Note: the PDK is modified. The flow below ran on ASAP7 with modified .lib files, in which the cells' delays, pin capacitances and power were randomly rescaled. The results are therefore not those of the original ASAP7. The other PDK files (.lef, .gds, wire RC) are unchanged.

==> src/rtl/dict_attack_ctrl_if.sv <==
// rtl/dict_attack_ctrl_if.sv - BRAM read port and encrypter start/done handshake bundle
interface dict_attack_ctrl_if #(
  parameter int DATA_W = 128,
  parameter int ADDR_W = 8
);
  logic              mem_en;
  logic [ADDR_W-1:0] mem_addr;
  logic [DATA_W-1:0] mem_dout;
  logic [DATA_W-1:0] aes_data;
  logic [DATA_W-1:0] aes_key;
  logic              aes_decrypt;
  logic              aes_start;
  logic              aes_done;
  logic [DATA_W-1:0] aes_out;

  modport master (
    output mem_en, mem_addr, aes_data, aes_key, aes_decrypt, aes_start,
    input  mem_dout, aes_done, aes_out
  );

  modport slave (
    input  mem_en, mem_addr, aes_data, aes_key, aes_decrypt, aes_start,
    output mem_dout, aes_done, aes_out
  );
endinterface

==> src/rtl/dict_attack_ctrl.sv <==
// rtl/dict_attack_ctrl.sv - fetch cipher/key/hash, try a decrypt, then walk the dictionary
module dict_attack_ctrl #(
  parameter int                DATA_W      = 128,
  parameter int                ADDR_W      = 8,
  parameter int                CIPHER_ADDR = 0,
  parameter int                KEY_ADDR    = 1,
  parameter int                HASH_ADDR   = 2,
  parameter int                DICT_START  = 3,
  parameter int                DICT_SIZE   = 4,
  parameter int                RD_LAT      = 1,
  parameter int                AES_TIMEOUT = 64,
  parameter logic [DATA_W-1:0] KNOWN_PLAIN = "Discombobulateme"
) (
  input  logic                clk,
  input  logic                reset,
  input  logic                start,
  input  logic                clear,
  dict_attack_ctrl_if.master  bus,
  output logic [2:0]          state,
  output logic [2:0]          led,
  output logic [ADDR_W-1:0]   match_idx,
  output logic                match_dec,
  output logic                timeout_err
);
  localparam int LAT_W = $clog2(RD_LAT + 1);
  localparam int TMO_W = $clog2(AES_TIMEOUT + 1);
  localparam logic [LAT_W-1:0]  LAT_LAST = LAT_W'(RD_LAT);
  localparam logic [TMO_W-1:0]  TMO_LAST = TMO_W'(AES_TIMEOUT - 1);
  localparam logic [ADDR_W-1:0] IDX_LAST = ADDR_W'(DICT_SIZE - 1);
  localparam logic [ADDR_W-1:0] A_CIPH   = ADDR_W'(CIPHER_ADDR);
  localparam logic [ADDR_W-1:0] A_KEY    = ADDR_W'(KEY_ADDR);
  localparam logic [ADDR_W-1:0] A_HASH   = ADDR_W'(HASH_ADDR);
  localparam logic [ADDR_W-1:0] A_DICT   = ADDR_W'(DICT_START);

  typedef enum logic [3:0] {
    IDLE, FETCH_C, FETCH_K, FETCH_H, DEC_GO, DEC_WAIT,
    DICT_RD, DICT_GO, DICT_WAIT, SUCCESS, FAIL
  } fsm_e;

  fsm_e              fsm_q, fsm_d;
  logic              start_q, start_d;
  logic [LAT_W-1:0]  lat_q, lat_d;
  logic [TMO_W-1:0]  tmo_q, tmo_d;
  logic [ADDR_W-1:0] idx_q, idx_d;
  logic [DATA_W-1:0] cipher_q, cipher_d, key_q, key_d, hash_q, hash_d;
  logic              mem_en_q, mem_en_d;
  logic [ADDR_W-1:0] mem_addr_q, mem_addr_d;
  logic [DATA_W-1:0] aes_data_q, aes_data_d, aes_key_q, aes_key_d;
  logic              aes_decrypt_q, aes_decrypt_d, aes_start_q, aes_start_d;
  logic [2:0]        led_q, led_d;
  logic [ADDR_W-1:0] match_idx_q, match_idx_d;
  logic              match_dec_q, match_dec_d, timeout_err_q, timeout_err_d;
  logic              lat_done, tmo_hit;

  function automatic logic [2:0] state_code(input fsm_e s);
    case (s)
      FETCH_C, FETCH_K, FETCH_H, DEC_GO, DEC_WAIT: return 3'd1;
      DICT_RD, DICT_GO, DICT_WAIT:                 return 3'd2;
      SUCCESS:                                     return 3'd3;
      FAIL:                                        return 3'd4;
      default:                                     return 3'd0;
    endcase
  endfunction

  function automatic logic [2:0] led_code(input logic [2:0] s);
    case (s)
      3'd1, 3'd2: return 3'b100;
      3'd3:       return 3'b010;
      3'd4:       return 3'b001;
      default:    return 3'b011;
    endcase
  endfunction

  assign lat_done = (lat_q == LAT_LAST);
  assign tmo_hit  = (tmo_q == TMO_LAST);

  always_comb begin
    fsm_d         = fsm_q;
    start_d       = start;
    lat_d         = lat_q;
    tmo_d         = tmo_q;
    idx_d         = idx_q;
    cipher_d      = cipher_q;
    key_d         = key_q;
    hash_d        = hash_q;
    mem_en_d      = mem_en_q;
    mem_addr_d    = mem_addr_q;
    aes_data_d    = aes_data_q;
    aes_key_d     = aes_key_q;
    aes_decrypt_d = aes_decrypt_q;
    aes_start_d   = 1'b0;
    match_idx_d   = match_idx_q;
    match_dec_d   = match_dec_q;
    timeout_err_d = timeout_err_q;

    case (fsm_q)
      IDLE: begin
        if (start && !start_q) begin
          fsm_d      = FETCH_C;
          mem_en_d   = 1'b1;
          mem_addr_d = A_CIPH;
          lat_d      = '0;
        end
      end
      FETCH_C: begin
        if (lat_done) begin
          cipher_d   = bus.mem_dout;
          mem_addr_d = A_KEY;
          lat_d      = '0;
          fsm_d      = FETCH_K;
        end else lat_d = lat_q + 1'b1;
      end
      FETCH_K: begin
        if (lat_done) begin
          key_d      = bus.mem_dout;
          mem_addr_d = A_HASH;
          lat_d      = '0;
          fsm_d      = FETCH_H;
        end else lat_d = lat_q + 1'b1;
      end
      FETCH_H: begin
        if (lat_done) begin
          hash_d   = bus.mem_dout;
          mem_en_d = 1'b0;
          fsm_d    = DEC_GO;
        end else lat_d = lat_q + 1'b1;
      end
      DEC_GO: begin
        aes_data_d    = cipher_q;
        aes_key_d     = key_q;
        aes_decrypt_d = 1'b1;
        aes_start_d   = 1'b1;
        tmo_d         = '0;
        fsm_d         = DEC_WAIT;
      end
      // done wins over a timeout expiring in the same cycle
      DEC_WAIT: begin
        if (bus.aes_done) begin
          if (bus.aes_out == KNOWN_PLAIN) begin
            match_dec_d = 1'b1;
            fsm_d       = SUCCESS;
          end else begin
            idx_d         = '0;
            aes_decrypt_d = 1'b0;
            mem_en_d      = 1'b1;
            mem_addr_d    = A_DICT;
            lat_d         = '0;
            fsm_d         = DICT_RD;
          end
        end else if (tmo_hit) begin
          timeout_err_d = 1'b1;
          fsm_d         = FAIL;
        end else tmo_d = tmo_q + 1'b1;
      end
      DICT_RD: begin
        if (lat_done) begin
          aes_data_d = bus.mem_dout;
          mem_en_d   = 1'b0;
          fsm_d      = DICT_GO;
        end else lat_d = lat_q + 1'b1;
      end
      DICT_GO: begin
        aes_start_d = 1'b1;
        tmo_d       = '0;
        fsm_d       = DICT_WAIT;
      end
      DICT_WAIT: begin
        if (bus.aes_done) begin
          if (bus.aes_out == hash_q) begin
            match_idx_d = idx_q;
            fsm_d       = SUCCESS;
          end else if (idx_q == IDX_LAST) begin
            fsm_d = FAIL;
          end else begin
            idx_d      = idx_q + 1'b1;
            mem_en_d   = 1'b1;
            mem_addr_d = A_DICT + idx_q + 1'b1;
            lat_d      = '0;
            fsm_d      = DICT_RD;
          end
        end else if (tmo_hit) begin
          timeout_err_d = 1'b1;
          fsm_d         = FAIL;
        end else tmo_d = tmo_q + 1'b1;
      end
      SUCCESS, FAIL: begin
        if (clear) begin
          match_idx_d   = '0;
          match_dec_d   = 1'b0;
          timeout_err_d = 1'b0;
          aes_decrypt_d = 1'b1;
          fsm_d         = IDLE;
        end
      end
      default: fsm_d = IDLE;
    endcase

    led_d = led_code(state_code(fsm_d));
  end

  always_ff @(posedge clk) begin
    if (!reset) begin
      fsm_q         <= IDLE;
      start_q       <= 1'b0;
      lat_q         <= '0;
      tmo_q         <= '0;
      idx_q         <= '0;
      cipher_q      <= '0;
      key_q         <= '0;
      hash_q        <= '0;
      mem_en_q      <= 1'b0;
      mem_addr_q    <= '0;
      aes_data_q    <= '0;
      aes_key_q     <= '0;
      aes_decrypt_q <= 1'b1;
      aes_start_q   <= 1'b0;
      led_q         <= 3'b000;
      match_idx_q   <= '0;
      match_dec_q   <= 1'b0;
      timeout_err_q <= 1'b0;
    end else begin
      fsm_q         <= fsm_d;
      start_q       <= start_d;
      lat_q         <= lat_d;
      tmo_q         <= tmo_d;
      idx_q         <= idx_d;
      cipher_q      <= cipher_d;
      key_q         <= key_d;
      hash_q        <= hash_d;
      mem_en_q      <= mem_en_d;
      mem_addr_q    <= mem_addr_d;
      aes_data_q    <= aes_data_d;
      aes_key_q     <= aes_key_d;
      aes_decrypt_q <= aes_decrypt_d;
      aes_start_q   <= aes_start_d;
      led_q         <= led_d;
      match_idx_q   <= match_idx_d;
      match_dec_q   <= match_dec_d;
      timeout_err_q <= timeout_err_d;
    end
  end

  assign bus.mem_en      = mem_en_q;
  assign bus.mem_addr    = mem_addr_q;
  assign bus.aes_data    = aes_data_q;
  assign bus.aes_key     = aes_key_q;
  assign bus.aes_decrypt = aes_decrypt_q;
  assign bus.aes_start   = aes_start_q;
  assign state           = state_code(fsm_q);
  assign led             = led_q;
  assign match_idx       = match_idx_q;
  assign match_dec       = match_dec_q;
  assign timeout_err     = timeout_err_q;
endmodule

==> src/flat_wrapper.sv <==
// flat-port wrapper written by rule: the top's interface ports become plain ports
module dict_attack_ctrl_flat 
#(
  parameter int                DATA_W      = 128,
  parameter int                ADDR_W      = 8,
  parameter int                CIPHER_ADDR = 0,
  parameter int                KEY_ADDR    = 1,
  parameter int                HASH_ADDR   = 2,
  parameter int                DICT_START  = 3,
  parameter int                DICT_SIZE   = 4,
  parameter int                RD_LAT      = 1,
  parameter int                AES_TIMEOUT = 64,
  parameter logic [DATA_W-1:0] KNOWN_PLAIN = "                "
)
  (clk, reset, start, clear, state, led, match_idx, match_dec, timeout_err, bus_mem_en, bus_mem_addr, bus_aes_data, bus_aes_key, bus_aes_decrypt, bus_aes_start, bus_mem_dout, bus_aes_done, bus_aes_out);
  dict_attack_ctrl_if #(.DATA_W(DATA_W), .ADDR_W(ADDR_W)) bus_i ();
  input  logic clk;
  input  logic reset;
  input  logic start;
  input  logic clear;
  output logic [2:0] state;
  output logic [2:0] led;
  output logic [ADDR_W-1:0] match_idx;
  output logic match_dec;
  output logic timeout_err;
  output wire logic [$bits(bus_i.mem_en)-1:0] bus_mem_en;
  output wire logic [$bits(bus_i.mem_addr)-1:0] bus_mem_addr;
  output wire logic [$bits(bus_i.aes_data)-1:0] bus_aes_data;
  output wire logic [$bits(bus_i.aes_key)-1:0] bus_aes_key;
  output wire logic [$bits(bus_i.aes_decrypt)-1:0] bus_aes_decrypt;
  output wire logic [$bits(bus_i.aes_start)-1:0] bus_aes_start;
  input wire logic [$bits(bus_i.mem_dout)-1:0] bus_mem_dout;
  input wire logic [$bits(bus_i.aes_done)-1:0] bus_aes_done;
  input wire logic [$bits(bus_i.aes_out)-1:0] bus_aes_out;
  assign bus_mem_en = bus_i.mem_en;
  assign bus_mem_addr = bus_i.mem_addr;
  assign bus_aes_data = bus_i.aes_data;
  assign bus_aes_key = bus_i.aes_key;
  assign bus_aes_decrypt = bus_i.aes_decrypt;
  assign bus_aes_start = bus_i.aes_start;
  assign bus_i.mem_dout = bus_mem_dout;
  assign bus_i.aes_done = bus_aes_done;
  assign bus_i.aes_out = bus_aes_out;
  dict_attack_ctrl #(.DATA_W(DATA_W), .ADDR_W(ADDR_W), .CIPHER_ADDR(CIPHER_ADDR), .KEY_ADDR(KEY_ADDR), .HASH_ADDR(HASH_ADDR), .DICT_START(DICT_START), .DICT_SIZE(DICT_SIZE), .RD_LAT(RD_LAT), .AES_TIMEOUT(AES_TIMEOUT), .KNOWN_PLAIN(KNOWN_PLAIN)) u_core (.clk(clk), .reset(reset), .start(start), .clear(clear), .bus(bus_i), .state(state), .led(led), .match_idx(match_idx), .match_dec(match_dec), .timeout_err(timeout_err));
endmodule
==> config.mk <==
export PLATFORM = asap7
export DESIGN_NAME = dict_attack_ctrl_flat
export DESIGN_NICKNAME = d
export VERILOG_FILES = /design/src/rtl/dict_attack_ctrl_if.sv /design/src/rtl/dict_attack_ctrl.sv /design/src/flat_wrapper.sv
export SDC_FILE = /design/constraint.sdc
export NUM_CORES = 2
export LEC_CHECK = 0
export BUFFER_PORTS_ARGS = -buffer_cell BUFx4_ASAP7_75t_R
export CORE_MARGIN = 1
export CORE_UTILIZATION = 63
export CORNER = WC
export DETAILED_ROUTE_END_ITERATION = 10
export HOLD_SLACK_MARGIN = 2.0
export PLACE_DENSITY = 0.92
export SETUP_SLACK_MARGIN = 30.0
export SYNTH_ARGS = -nofsm -noshare
export SYNTH_HDL_FRONTEND = slang
export SYNTH_SLANG_ARGS = --single-unit
export WC_NLDM_LIB_FILES = /design/modified/asap7sc7p5t_AO_RVT_SS_nldm_211120.lib /design/modified/asap7sc7p5t_INVBUF_RVT_SS_nldm_220122.lib /design/modified/asap7sc7p5t_OA_RVT_SS_nldm_211120.lib /design/modified/asap7sc7p5t_SIMPLE_RVT_SS_nldm_211120.lib /design/modified/asap7sc7p5t_SEQ_RVT_SS_nldm_220123.lib
==> constraint.sdc <==
# times in ps, capacitances in fF
create_clock -name clk -period 2650 [get_ports clk]
set_input_delay 530 -clock clk [delete_from_list [all_inputs] [get_ports clk]]
set_output_delay 530 -clock clk [all_outputs]
set_load 10 [all_outputs]
==> asap7_excerpts/config.mk <==
# Excerpt of asap7/config.mk
# The design's config.mk overrides what is set with ?=.
export DONT_USE_CELLS          = *x1p*_ASAP7* *xp*_ASAP7*
export DONT_USE_CELLS          += SDF* ICG*
export MIN_ROUTING_LAYER       ?= M2
export MIN_CLK_ROUTING_LAYER   ?= M4
export MAX_ROUTING_LAYER       ?= M7
==> asap7_excerpts/tech.lef <==
# Excerpt of asap7/lef/asap7_tech_1x_201209.lef
LAYER M2
  TYPE ROUTING ;
  DIRECTION HORIZONTAL ;
  WIDTH 0.018 ;
  PITCH 0.045 0.036 ;
END M2
LAYER M3
  TYPE ROUTING ;
  DIRECTION VERTICAL ;
  PITCH 0.036 ;
  WIDTH 0.018 ;
END M3
LAYER M4
  TYPE ROUTING ;
  DIRECTION HORIZONTAL ;
  PITCH 0.048 ;
  WIDTH 0.024 ;
END M4
LAYER M5
  TYPE ROUTING ;
  DIRECTION VERTICAL ;
  PITCH 0.048 ;
  WIDTH 0.024 ;
END M5
LAYER M6
  TYPE ROUTING ;
  DIRECTION HORIZONTAL ;
  PITCH 0.064 ;
  WIDTH 0.032 ;
END M6
LAYER M7
  TYPE ROUTING ;
  DIRECTION VERTICAL ;
  PITCH 0.064 ;
  WIDTH 0.032 ;
  TYPE ROUTING ;
  DIRECTION VERTICAL ;
END M7
# Excerpt of asap7/lef/asap7sc7p5t_28_R_1x_220121a.lef
SITE asap7sc7p5t
  CLASS CORE ;
  SIZE 0.054 BY 0.270 ;
END asap7sc7p5t
==> asap7_excerpts/setRC.tcl <==
# Excerpt of asap7/setRC.tcl
# kohm/um and fF/um, for estimates until the routed wires are extracted.
set_layer_rc -layer M2 -resistance 4.62311E-02 -capacitance 1.84542E-01
set_layer_rc -layer M3 -resistance 3.63251E-02 -capacitance 1.53955E-01
set_layer_rc -layer M4 -resistance 2.03083E-02 -capacitance 1.89434E-01
set_layer_rc -layer M5 -resistance 1.93005E-02 -capacitance 1.71593E-01
set_layer_rc -layer M6 -resistance 1.18619E-02 -capacitance 1.76146E-01
set_layer_rc -layer M7 -resistance 1.25311E-02 -capacitance 1.47030E-01
set_wire_rc -signal -resistance 3.23151E-02 -capacitance 1.73323E-01
set_wire_rc -clock -resistance 5.13971E-02 -capacitance 1.44549E-01
==> asap7_excerpts/modified/cells.lib <==
/* modified .lib (not the original values) */
/* An excerpt, not the whole library; the values are the modified ones that the flow read. It holds,
   for a selection of cell families, the type with the most instances after synthesis. It also
   covers part of the worst setup path after layout. Delay tables are given for some arcs of that
   path, cut to the rows and columns near its slews and loads. Of an arc's conditions, only those
   that set its delay on the path are kept. Further tables are examples, with their first few index
   points only. All files have the units and conditions of the first. Everything else is left out.
   */
/* /design/modified/asap7sc7p5t_AO_RVT_SS_nldm_211120.lib (modified) */
library (asap7sc7p5t_AO_RVT_SS_nldm_211120) {
  delay_model : table_lookup;
  capacitive_load_unit (1,ff);
  leakage_power_unit : "1pW";
  time_unit : "1ps";
  voltage_unit : "1V";
  input_threshold_pct_fall : 50;
  input_threshold_pct_rise : 50;
  nom_voltage : 0.63;
  output_threshold_pct_fall : 50;
  output_threshold_pct_rise : 50;
  slew_lower_threshold_pct_fall : 10;
  slew_lower_threshold_pct_rise : 10;
  slew_upper_threshold_pct_fall : 90;
  slew_upper_threshold_pct_rise : 90;
  lu_table_template (delay_template_7x7_x1) {
    variable_1 : input_net_transition;
    variable_2 : total_output_net_capacitance;
  }
  cell (AO21x1_ASAP7_75t_R) {
    area : 0.08748;
    leakage_power () {
      value : 3669.81;
    }
    pin (Y) {
      direction : output;
      function : "(A1 * A2) + (B)";
      timing () {
        related_pin : "B";
        timing_sense : positive_unate;
        timing_type : combinational;
        when : "(!A1 * A2)";
        cell_fall (delay_template_7x7_x1) {
          index_1 ("20, 40, 80");
          index_2 ("0.72, 1.44");
          values ( \
            "37.3437, 42.3012", \
            "42.3799, 47.3399", \
            "49.6482, 54.9677" \
          );
        }
      }
    }
    pin (A1) {
      direction : input;
      capacitance : 0.39617;
    }
    pin (A2) {
      direction : input;
      capacitance : 0.406754;
    }
    pin (B) {
      direction : input;
      capacitance : 0.407439;
    }
  }
}
/* /design/modified/asap7sc7p5t_INVBUF_RVT_SS_nldm_220122.lib (modified) */
library (asap7sc7p5t_INVBUF_RVT_SS_nldm_211120) {
  lu_table_template (delay_template_7x7_x1) {
    variable_1 : input_net_transition;
    variable_2 : total_output_net_capacitance;
  }
  power_lut_template (power_template_7x7_x1) {
    variable_1 : input_transition_time;
    variable_2 : total_output_net_capacitance;
  }
  cell (BUFx2_ASAP7_75t_R) {
    area : 0.0729;
    leakage_power () {
      value : 3375.76;
    }
    pin (Y) {
      direction : output;
      function : "A";
      internal_power () {
        related_pin : "A";
        rise_power (power_template_7x7_x1) {
          index_1 ("5, 10");
          index_2 ("1.44, 2.88");
          values ( \
            "0.14515, 0.151761", \
            "0.143143, 0.149533" \
          );
        }
      }
    }
    pin (A) {
      direction : input;
      capacitance : 0.49637;
    }
  }
  cell (BUFx3_ASAP7_75t_R) {
    area : 0.08748;
    pin (Y) {
      direction : output;
      function : "A";
      timing () {
        related_pin : "A";
        timing_sense : positive_unate;
        timing_type : combinational;
        cell_rise (delay_template_7x7_x1) {
          index_1 ("40, 80, 160, 320");
          index_2 ("2.88, 5.76, 11.52, 23.04, 46.08");
          values ( \
            "59.4484, 69.9787, 89.9492, 129.204, 207.201", \
            "75.0235, 85.8319, 105.955, 145.07, 223.042", \
            "96.9434, 108.103, 128.14, 167.466, 245.094", \
            "126.53, 138.614, 159.062, 197.949, 275.808" \
          );
        }
      }
    }
    pin (A) {
      direction : input;
      capacitance : 0.575953;
    }
  }
  cell (INVx1_ASAP7_75t_R) {
    area : 0.04374;
    leakage_power () {
      value : 1301.17;
    }
    pin (Y) {
      direction : output;
      function : "!A";
      timing () {
        related_pin : "A";
        timing_sense : negative_unate;
        timing_type : combinational;
        cell_fall (delay_template_7x7_x1) {
          index_1 ("40, 80");
          index_2 ("5.76, 11.52, 23.04");
          values ( \
            "55.9644, 89.8265, 157.382", \
            "74.8397, 109.018, 175.991" \
          );
        }
      }
    }
    pin (A) {
      direction : input;
      capacitance : 0.555615;
    }
  }
}
/* /design/modified/asap7sc7p5t_OA_RVT_SS_nldm_211120.lib (modified) */
library (asap7sc7p5t_OA_RVT_SS_nldm_211120) {
  lu_table_template (delay_template_7x7_x1) {
    variable_1 : input_net_transition;
    variable_2 : total_output_net_capacitance;
  }
  power_lut_template (power_template_7x7_x1) {
    variable_1 : input_transition_time;
    variable_2 : total_output_net_capacitance;
  }
  cell (OA211x2_ASAP7_75t_R) {
    area : 0.11664;
    leakage_power () {
      value : 2895.69;
    }
    pin (Y) {
      direction : output;
      function : "(A1 * B * C) + (A2 * B * C)";
      timing () {
        related_pin : "A2";
        timing_sense : positive_unate;
        timing_type : combinational;
        cell_fall (delay_template_7x7_x1) {
          index_1 ("10, 20");
          index_2 ("1.44, 2.88, 5.76");
          values ( \
            "52.0068, 58.3671, 68.4284", \
            "54.5509, 60.8962, 71.0031" \
          );
        }
      }
      internal_power () {
        related_pin : "C";
        when : "(!A1 * A2 * B)";
        rise_power (power_template_7x7_x1) {
          index_1 ("5, 10");
          index_2 ("1.44, 2.88, 5.76");
          values ( \
            "0.177371, 0.182019, 0.188628", \
            "0.176537, 0.181199, 0.187869" \
          );
        }
      }
    }
    pin (A1) {
      direction : input;
      capacitance : 0.466094;
    }
    pin (A2) {
      direction : input;
      capacitance : 0.495845;
    }
    pin (B) {
      direction : input;
      capacitance : 0.37589;
    }
    pin (C) {
      direction : input;
      capacitance : 0.386411;
    }
  }
}
/* /design/modified/asap7sc7p5t_SIMPLE_RVT_SS_nldm_211120.lib (modified) */
library (asap7sc7p5t_SIMPLE_RVT_SS_nldm_211120) {
  lu_table_template (delay_template_7x7_x1) {
    variable_1 : input_net_transition;
    variable_2 : total_output_net_capacitance;
  }
  cell (AND4x1_ASAP7_75t_R) {
    area : 0.10206;
    leakage_power () {
      value : 2490.12;
    }
    pin (Y) {
      direction : output;
      function : "(A * B * C * D)";
      timing () {
        related_pin : "A";
        timing_sense : positive_unate;
        timing_type : combinational;
        cell_rise (delay_template_7x7_x1) {
          index_1 ("5, 10, 20");
          index_2 ("0.72, 1.44, 2.88");
          values ( \
            "67.7861, 79.0562, 98.1811", \
            "69.5827, 80.8126, 99.7949", \
            "73.6428, 84.8826, 103.891" \
          );
        }
      }
    }
    pin (A) {
      direction : input;
      capacitance : 0.575183;
    }
    pin (B) {
      direction : input;
      capacitance : 0.531379;
    }
    pin (C) {
      direction : input;
      capacitance : 0.527601;
    }
    pin (D) {
      direction : input;
      capacitance : 0.54754;
    }
  }
  cell (MAJx2_ASAP7_75t_R) {
    area : 0.13122;
    leakage_power () {
      value : 3901.44;
    }
    pin (Y) {
      direction : output;
      function : "(A * B) + (A * C) + (B * C)";
      timing () {
        related_pin : "A";
        timing_sense : positive_unate;
        timing_type : combinational;
        cell_rise (delay_template_7x7_x1) {
          index_1 ("5, 10, 20");
          index_2 ("1.44, 2.88");
          values ( \
            "32.6613, 38.7275", \
            "34.2325, 40.2818", \
            "37.5255, 43.5615" \
          );
        }
      }
    }
    pin (A) {
      direction : input;
      capacitance : 0.661497;
    }
    pin (B) {
      direction : input;
      capacitance : 1.24501;
    }
    pin (C) {
      direction : input;
      capacitance : 1.05032;
    }
  }
  cell (NAND2x1_ASAP7_75t_R) {
    area : 0.08748;
    leakage_power () {
      value : 1825.62;
    }
    pin (Y) {
      direction : output;
      function : "(!A) + (!B)";
      timing () {
        related_pin : "A";
        timing_sense : negative_unate;
        timing_type : combinational;
        cell_rise (delay_template_7x7_x1) {
          index_1 ("5, 10");
          index_2 ("0.72, 1.44, 2.88");
          values ( \
            "19.0212, 25.0526, 36.8612", \
            "21.1105, 27.1937, 39.0513" \
          );
        }
      }
    }
    pin (A) {
      direction : input;
      capacitance : 0.758417;
    }
    pin (B) {
      direction : input;
      capacitance : 0.758044;
    }
  }
  cell (NOR2x1_ASAP7_75t_R) {
    area : 0.08748;
    leakage_power () {
      value : 2393.98;
    }
    pin (Y) {
      direction : output;
      function : "(!A * !B)";
      timing () {
        related_pin : "B";
        timing_sense : negative_unate;
        timing_type : combinational;
        cell_fall (delay_template_7x7_x1) {
          index_1 ("80, 160, 320");
          index_2 ("0.72, 1.44, 2.88");
          values ( \
            "47.1407, 59.523, 78.3734", \
            "64.9614, 81.8511, 108.415", \
            "90.8297, 113.746, 150.46" \
          );
        }
      }
    }
    pin (A) {
      direction : input;
      capacitance : 1.09064;
    }
    pin (B) {
      direction : input;
      capacitance : 1.10856;
    }
  }
  cell (OR3x1_ASAP7_75t_R) {
    area : 0.08748;
    pin (Y) {
      direction : output;
      function : "(A) + (B) + (C)";
      timing () {
        related_pin : "A";
        timing_sense : positive_unate;
        timing_type : combinational;
        cell_fall (delay_template_7x7_x1) {
          index_1 ("80, 160");
          index_2 ("5.76, 11.52");
          values ( \
            "116.651, 154.167", \
            "134.643, 172.941" \
          );
        }
      }
    }
    pin (A) {
      direction : input;
      capacitance : 0.46131;
    }
    pin (B) {
      direction : input;
      capacitance : 0.429159;
    }
    pin (C) {
      direction : input;
      capacitance : 0.429596;
    }
  }
  cell (OR4x1_ASAP7_75t_R) {
    area : 0.10206;
    leakage_power () {
      value : 2406.77;
    }
    pin (Y) {
      direction : output;
      function : "(A) + (B) + (C) + (D)";
    }
    pin (A) {
      direction : input;
      capacitance : 0.46535;
    }
    pin (B) {
      direction : input;
      capacitance : 0.428299;
    }
    pin (C) {
      direction : input;
      capacitance : 0.424917;
    }
    pin (D) {
      direction : input;
      capacitance : 0.440955;
    }
  }
  cell (XOR2x2_ASAP7_75t_R) {
    area : 0.16038;
    leakage_power () {
      value : 3982.75;
    }
    pin (Y) {
      direction : output;
      function : "(A * !B) + (!A * B)";
      timing () {
        related_pin : "A";
        timing_sense : positive_unate;
        timing_type : combinational;
        when : "!B";
        cell_rise (delay_template_7x7_x1) {
          index_1 ("5, 10, 20");
          index_2 ("1.44, 2.88, 5.76");
          values ( \
            "44.3833, 52.5869, 66.7216", \
            "46.3404, 54.5264, 68.6511", \
            "49.7117, 57.8974, 71.9994" \
          );
        }
      }
    }
    pin (A) {
      direction : input;
      capacitance : 0.991288;
    }
    pin (B) {
      direction : input;
      capacitance : 1.05435;
    }
  }
}
/* /design/modified/asap7sc7p5t_SEQ_RVT_SS_nldm_220123.lib (modified) */
library (asap7sc7p5t_SEQ_RVT_SS_nldm_220123) {
  lu_table_template (delay_template_7x7) {
    variable_1 : input_net_transition;
    variable_2 : total_output_net_capacitance;
  }
  power_lut_template (passive_power_template_7x1) {
    variable_1 : input_transition_time;
  }
  cell (DFFHQNx1_ASAP7_75t_R) {
    area : 0.2916;
    leakage_power () {
      value : 5572.38;
    }
    pin (QN) {
      direction : output;
      function : "IQN";
      timing () {
        related_pin : "CLK";
        timing_sense : non_unate;
        timing_type : rising_edge;
        cell_rise (delay_template_7x7) {
          index_1 ("10, 20, 40");
          index_2 ("0.72, 1.44");
          values ( \
            "132.917, 147.273", \
            "139.836, 154.182", \
            "152.617, 166.963" \
          );
        }
      }
    }
    pin (CLK) {
      direction : input;
      capacitance : 0.446638;
      internal_power () {
        when : "(!D * !QN)";
        fall_power (passive_power_template_7x1) {
          index_1 ("5, 10");
          values ( \
            "0.555101, 0.552515" \
          );
        }
      }
    }
    pin (D) {
      direction : input;
      capacitance : 0.524726;
    }
    ff (IQN,IQNN) {
      clocked_on : "CLK";
      next_state : "!D";
    }
  }
}
(results with the modified .lib)
### Cells and area after synthesis, for the excerpt's cell types

Instances and area
* BUFx2: number 899, area 65.537 sq um
* DFFHQNx1: number 688, area 200.621 sq um
* NAND2x1: number 659, area 57.649 sq um
* OA211x2: number 649, area 75.699 sq um
* INVx1: number 318, area 13.909 sq um
* NOR2x1: number 148, area 12.947 sq um
* AO21x1: number 139, area 12.160 sq um
* XOR2x2: number 131, area 21.010 sq um
* AND4x1: number 51, area 5.205 sq um
* OR4x1: number 35, area 3.572 sq um
* OR3x1: number 17, area 1.487 sq um
* BUFx3: number 5, area 0.437 sq um
* MAJx2: number 1, area 0.131 sq um
* other types (24): number 176, area 19.989 sq um
* all cells: number 3916, area 490.355 sq um

### Cell delays on the worst setup path of the routed design

Extracted parasitics: loads include the wires, and delays are computed at the effective capacitance, not at the whole load.

* path kind: reg-to-reg
* clock arrival at the launching flip-flop: 230.5 ps

Arc by arc
* DFFHQNx1: pins CLK to QN, edges rise to rise, wire delay to the input 0.0 ps, slew at the input 39.7 ps, output load 0.62 fF, arc delay 150.5 ps, output arrival 381.0 ps
* BUFx3: pins A to Y, edges rise to rise, wire delay to the input 0.0 ps, slew at the input 48.7 ps, output load 8.46 fF, arc delay 81.8 ps, output arrival 462.8 ps
* INVx1: pins A to Y, edges rise to fall, wire delay to the input 2.1 ps, slew at the input 76.9 ps, output load 8.73 fF, arc delay 90.4 ps, output arrival 555.4 ps
* OR3x1: pins A to Y, edges fall to fall, wire delay to the input 1.2 ps, slew at the input 124.6 ps, output load 6.41 fF, arc delay 130.6 ps, output arrival 687.2 ps
* NOR2x2: pins B to Y, edges fall to rise, wire delay to the input 0.8 ps, slew at the input 103.3 ps, output load 17.58 fF, arc delay 155.7 ps, output arrival 843.7 ps
* BUFx3: pins A to Y, edges rise to rise, wire delay to the input 1.5 ps, slew at the input 255.3 ps, output load 17.71 fF, arc delay 166.0 ps, output arrival 1011.2 ps
* BUFx6f: pins A to Y, edges rise to rise, wire delay to the input 2.8 ps, slew at the input 152.7 ps, output load 50.89 fF, arc delay 145.1 ps, output arrival 1159.0 ps
* BUFx6f: pins A to Y, edges rise to rise, wire delay to the input 47.9 ps, slew at the input 267.7 ps, output load 42.82 fF, arc delay 164.9 ps, output arrival 1371.9 ps
* NOR2x1: pins B to Y, edges rise to fall, wire delay to the input 31.8 ps, slew at the input 214.6 ps, output load 0.46 fF, arc delay 66.9 ps, output arrival 1470.7 ps
* AO21x1: pins B to Y, edges fall to fall, wire delay to the input 0.0 ps, slew at the input 71.8 ps, output load 0.56 fF, arc delay 47.0 ps, output arrival 1517.7 ps
* OA211x2: pins A2 to Y, edges fall to fall, wire delay to the input 0.0 ps, slew at the input 19.6 ps, output load 0.70 fF, arc delay 51.2 ps, output arrival 1568.9 ps

* arrival time: 1569.0 ps
* required time: 2861.7 ps
* setup slack: 1292.7 ps

(results with the modified .lib)
==> metrics.cfg <==
[synth]
synth.distinct_cells=37
ys_ff_latch=688
synth.top_cell.area_share_pct=40.91
synth_top_flop_cell=DFFHQNx1
synth.most_common_cell=BUFx2
synth-seq-area-share_pct=40.91
syn_inst=3916
synth_fp_nets=4177
synthesis.area_sq_um=490.4
yosysWarnings=1
postSynthAreaPerCell_sq_um=0.1252
synth.area.top_cells=DFFHQNx1, OA211x2, BUFx2
synth_top_area_cell=DFFHQNx1
synth_common_cells=BUFx2, DFFHQNx1, NAND2x1
async_flop_share_pct=0

[power]
ir_worst_vdd_uv=746.6
leakagePower_uw=13.16
p_per_area_nw_per_um2=1087
finalPower_uw=553.4

[critical_path]
r2r-end=u_core.bus.aes_data[83]$_SDFFE_PN0P_
critPathKind=flip-flop to flip-flop
reg2reg_from=u_core.fsm_q[3]$_SDFF_PN0_
crit_required_ps=2862
critPathCaptureType=flip-flop
cp.arrival_ps=1569
cp-start-kind=flip-flop
reg2reg_slack_ps=1293
worstRegToRegCells=10
crit_fanout=56

[layout]
regArea_sq_um=200.6
nNetsFinal=3900
syn2layout_area_growth_pct=3.794
multi_input_area_sq_um=209.3
fill_cells=3455
final_layout_size_suffix_gt1_share_pct=41.65
n_antenna_cell=0

[drt]
antenna_left=0
viasPerCell=8.044
drtIter0Drc=921
drc=0
wirelength_mm=10.82
m3_length_mm=4.955
m4_length_mm=1.431
detailedRoute.firstPassIterationCount=4
m2_length_mm=3.916
routedWlPerCell_microns=2.756
vias=31589

[worst_hold_path]
whs_path_depth=1
min-delay-start=u_core.bus.mem_addr[1]$_SDFFE_PN0P_
min_to=u_core.bus.mem_addr[1]$_SDFFE_PN0P_
hold_path.class=flip-flop to flip-flop

[clocking]
cts_tree=done
ctsResizeCount=0
postCtsSetupBuffers=0
cts.sinks=688
cts_root_buffer=BUFx8
ctsHoldBuffers=0
clock_latency_ps=233
cts_buffers=39
clk_pin_slew_ps=40
cts_buffer_depth=3
h-tree-depth=2

[timing]
max_slew_margin_pct=12.16
period_minus_slack_ps=1357
setup_viol_count_final=0
skew_ps=23.53
hold_viol=0
fin_crit_sh_pct=51.22
drv_slew=0
tns_ps=0
grt_setup_unrepaired=no
fmax_mhz=736.7
worstMarginPinSlew_ps=281.1

[place]
io_buffers=543
hpwl_mm=8.171
globalplace.congestion=0.6116

[global_routing]
grt_remaining_overflow=0
grt_max_degree=82
gr-usage-all-layers_pct=13.96
grt_pass1_wl_mm=15.85
grt_pass1_vias=27797

[die]
core_sq_um=774.9
io_pins=544
chipHeight_microns=29.90
dieWidth_microns=29.90
die_area_sq_um=893.9
start_util_pct=63.28
num_rows=103

[run_status]
outcome=finished clean

[run]
max-cap-violations=0

==> per-stage QoR <==
step                setup slack (ps)  hold slack [ps]  cell area (sq um)  util (%)  std cells
floorplan                       1345            128.5              490.4         -       3916
global placement                1216            134.2              492.7     63.58       3856
detailed placement              1210            134.2              492.7     63.58       3856
CTS                             1335            134.7              509.0     65.68       3927
global route                    1274            137.7              509.0     65.68       3927
finish                          1293            134.2              509.0     65.68       3927
==> logic make-up after synthesis <==
group | after synthesis | synth area share, %
buffers and inverters | 1227 | 16.43
adders and majority gates | 1 | 0.02676
xor gates and xnor gates | 138 | 4.514
DFF | 688 | 40.91
AOI/OAI and AO/OA | 857 | 19.61
and+or+nand+nor | 1005 | 18.51
==> registers in the layout, indices dropped and copies added, names as in the netlist, 3 cells and up <==
signal               count
u_core.fsm_q             4
u_core.bus.mem_addr      8
u_core.idx_q             8
u_core.tmo_q             7
u_core.cipher_q        128
u_core.hash_q          128
u_core.bus.aes_key     128
u_core.state             3
u_core.key_q           128
u_core.match_idx         8
u_core.bus.aes_data    128
u_core.led               3
==> layout make-up <==
| cell class | count | share of cell area (%) |
|---|---|---|
| Sequential cell | 688 | 39.42 |
| Clock inverter | 21 | 0.4182 |
| Timing Repair Buffer | 591 | 12.05 |
| Multi-Input combinational cell | 2001 | 41.12 |
| Clock buffer | 50 | 2.782 |
| Inverter | 318 | 2.733 |
| Tap cell | 258 | 1.478 |
==> report_power, final <==
| group | switching [uW] | internal, uW |
|---|---|---|
| sequential | 2.84 | 304 |
| combinational | 23.1 | 26.3 |
| clock | 85.8 | 97.9 |
==> cell usage in the layout, fill, tap and decap left out, types with 4 or more instances in the layout <==
cell      synthesis  final
INVx1           318    318
AO21x1          139    138
OR4x1            35     35
BUFx3             5     21
OR2x2             5      5
AND5x1           25     25
BUFx4f            0      5
BUFx4             0    542
OA21x2           36     36
AND2x2           21     21
DFFHQNx1        688    687
XNOR2x2           7      7
OR3x1            17     17
BUFx16f           0     36
BUFx8             0      5
NOR2x1          148    146
XOR2x2          131    131
OR5x1             9      9
AO32x1            4      4
OA211x2         649    649
INVx3             0     14
AND3x1           25     25
INVx5             0      4
NAND2x1         659    659
AOI21x1           5      5
OAI21x1          14     14
BUFx6f            4     27
AND4x1           51     51
==> how the worst max path moves through the flow <==
stage / from / to
2_1_floorplan: bus_aes_out[34] / u_core.match_idx[5]$_SDFFE_PN0P_
3_3_place_gp: bus_aes_out[36] / u_core.match_idx[3]$_SDFFE_PN0P_
3_5_place_dp: bus_aes_out[36] / u_core.match_idx[4]$_SDFFE_PN0P_
4_1_cts: u_core.fsm_q[3]$_SDFF_PN0_ / u_core.bus.aes_data[86]$_SDFFE_PN0P_
5_1_grt: u_core.fsm_q[3]$_SDFF_PN0_ / u_core.bus.aes_data[75]$_SDFFE_PN0P_
6_report: u_core.fsm_q[3]$_SDFF_PN0_ / u_core.bus.aes_data[83]$_SDFFE_PN0P_
==> critical path, cell delays in order (launching register included) <==
cell and delay (ps):
DFFHQNx1 151, BUFx3 82, INVx1 90, OR3x1 131
NOR2x2 156, BUFx3 166, BUFx6f 145, BUFx6f 165
NOR2x1 67, AO21x1 47, OA211x2 51
==> per-layer routing <==
| metal | up-vias | GRT usage, % | share of wire, % |
|---|---|---|---|
| M1 | 11846 | - | - |
| M3 | 2369 | 26.67 | 46 |
| M5 | 6 | 4.098 | 4.8 |
| M6 | 0 | 0 | 0.0092 |
| M2 | 16950 | 33.22 | 36 |
| M4 | 418 | 4.672 | 13 |
| M7 | - | 0 | 0 |
Note: power is estimated with default switching activity, not from simulation.
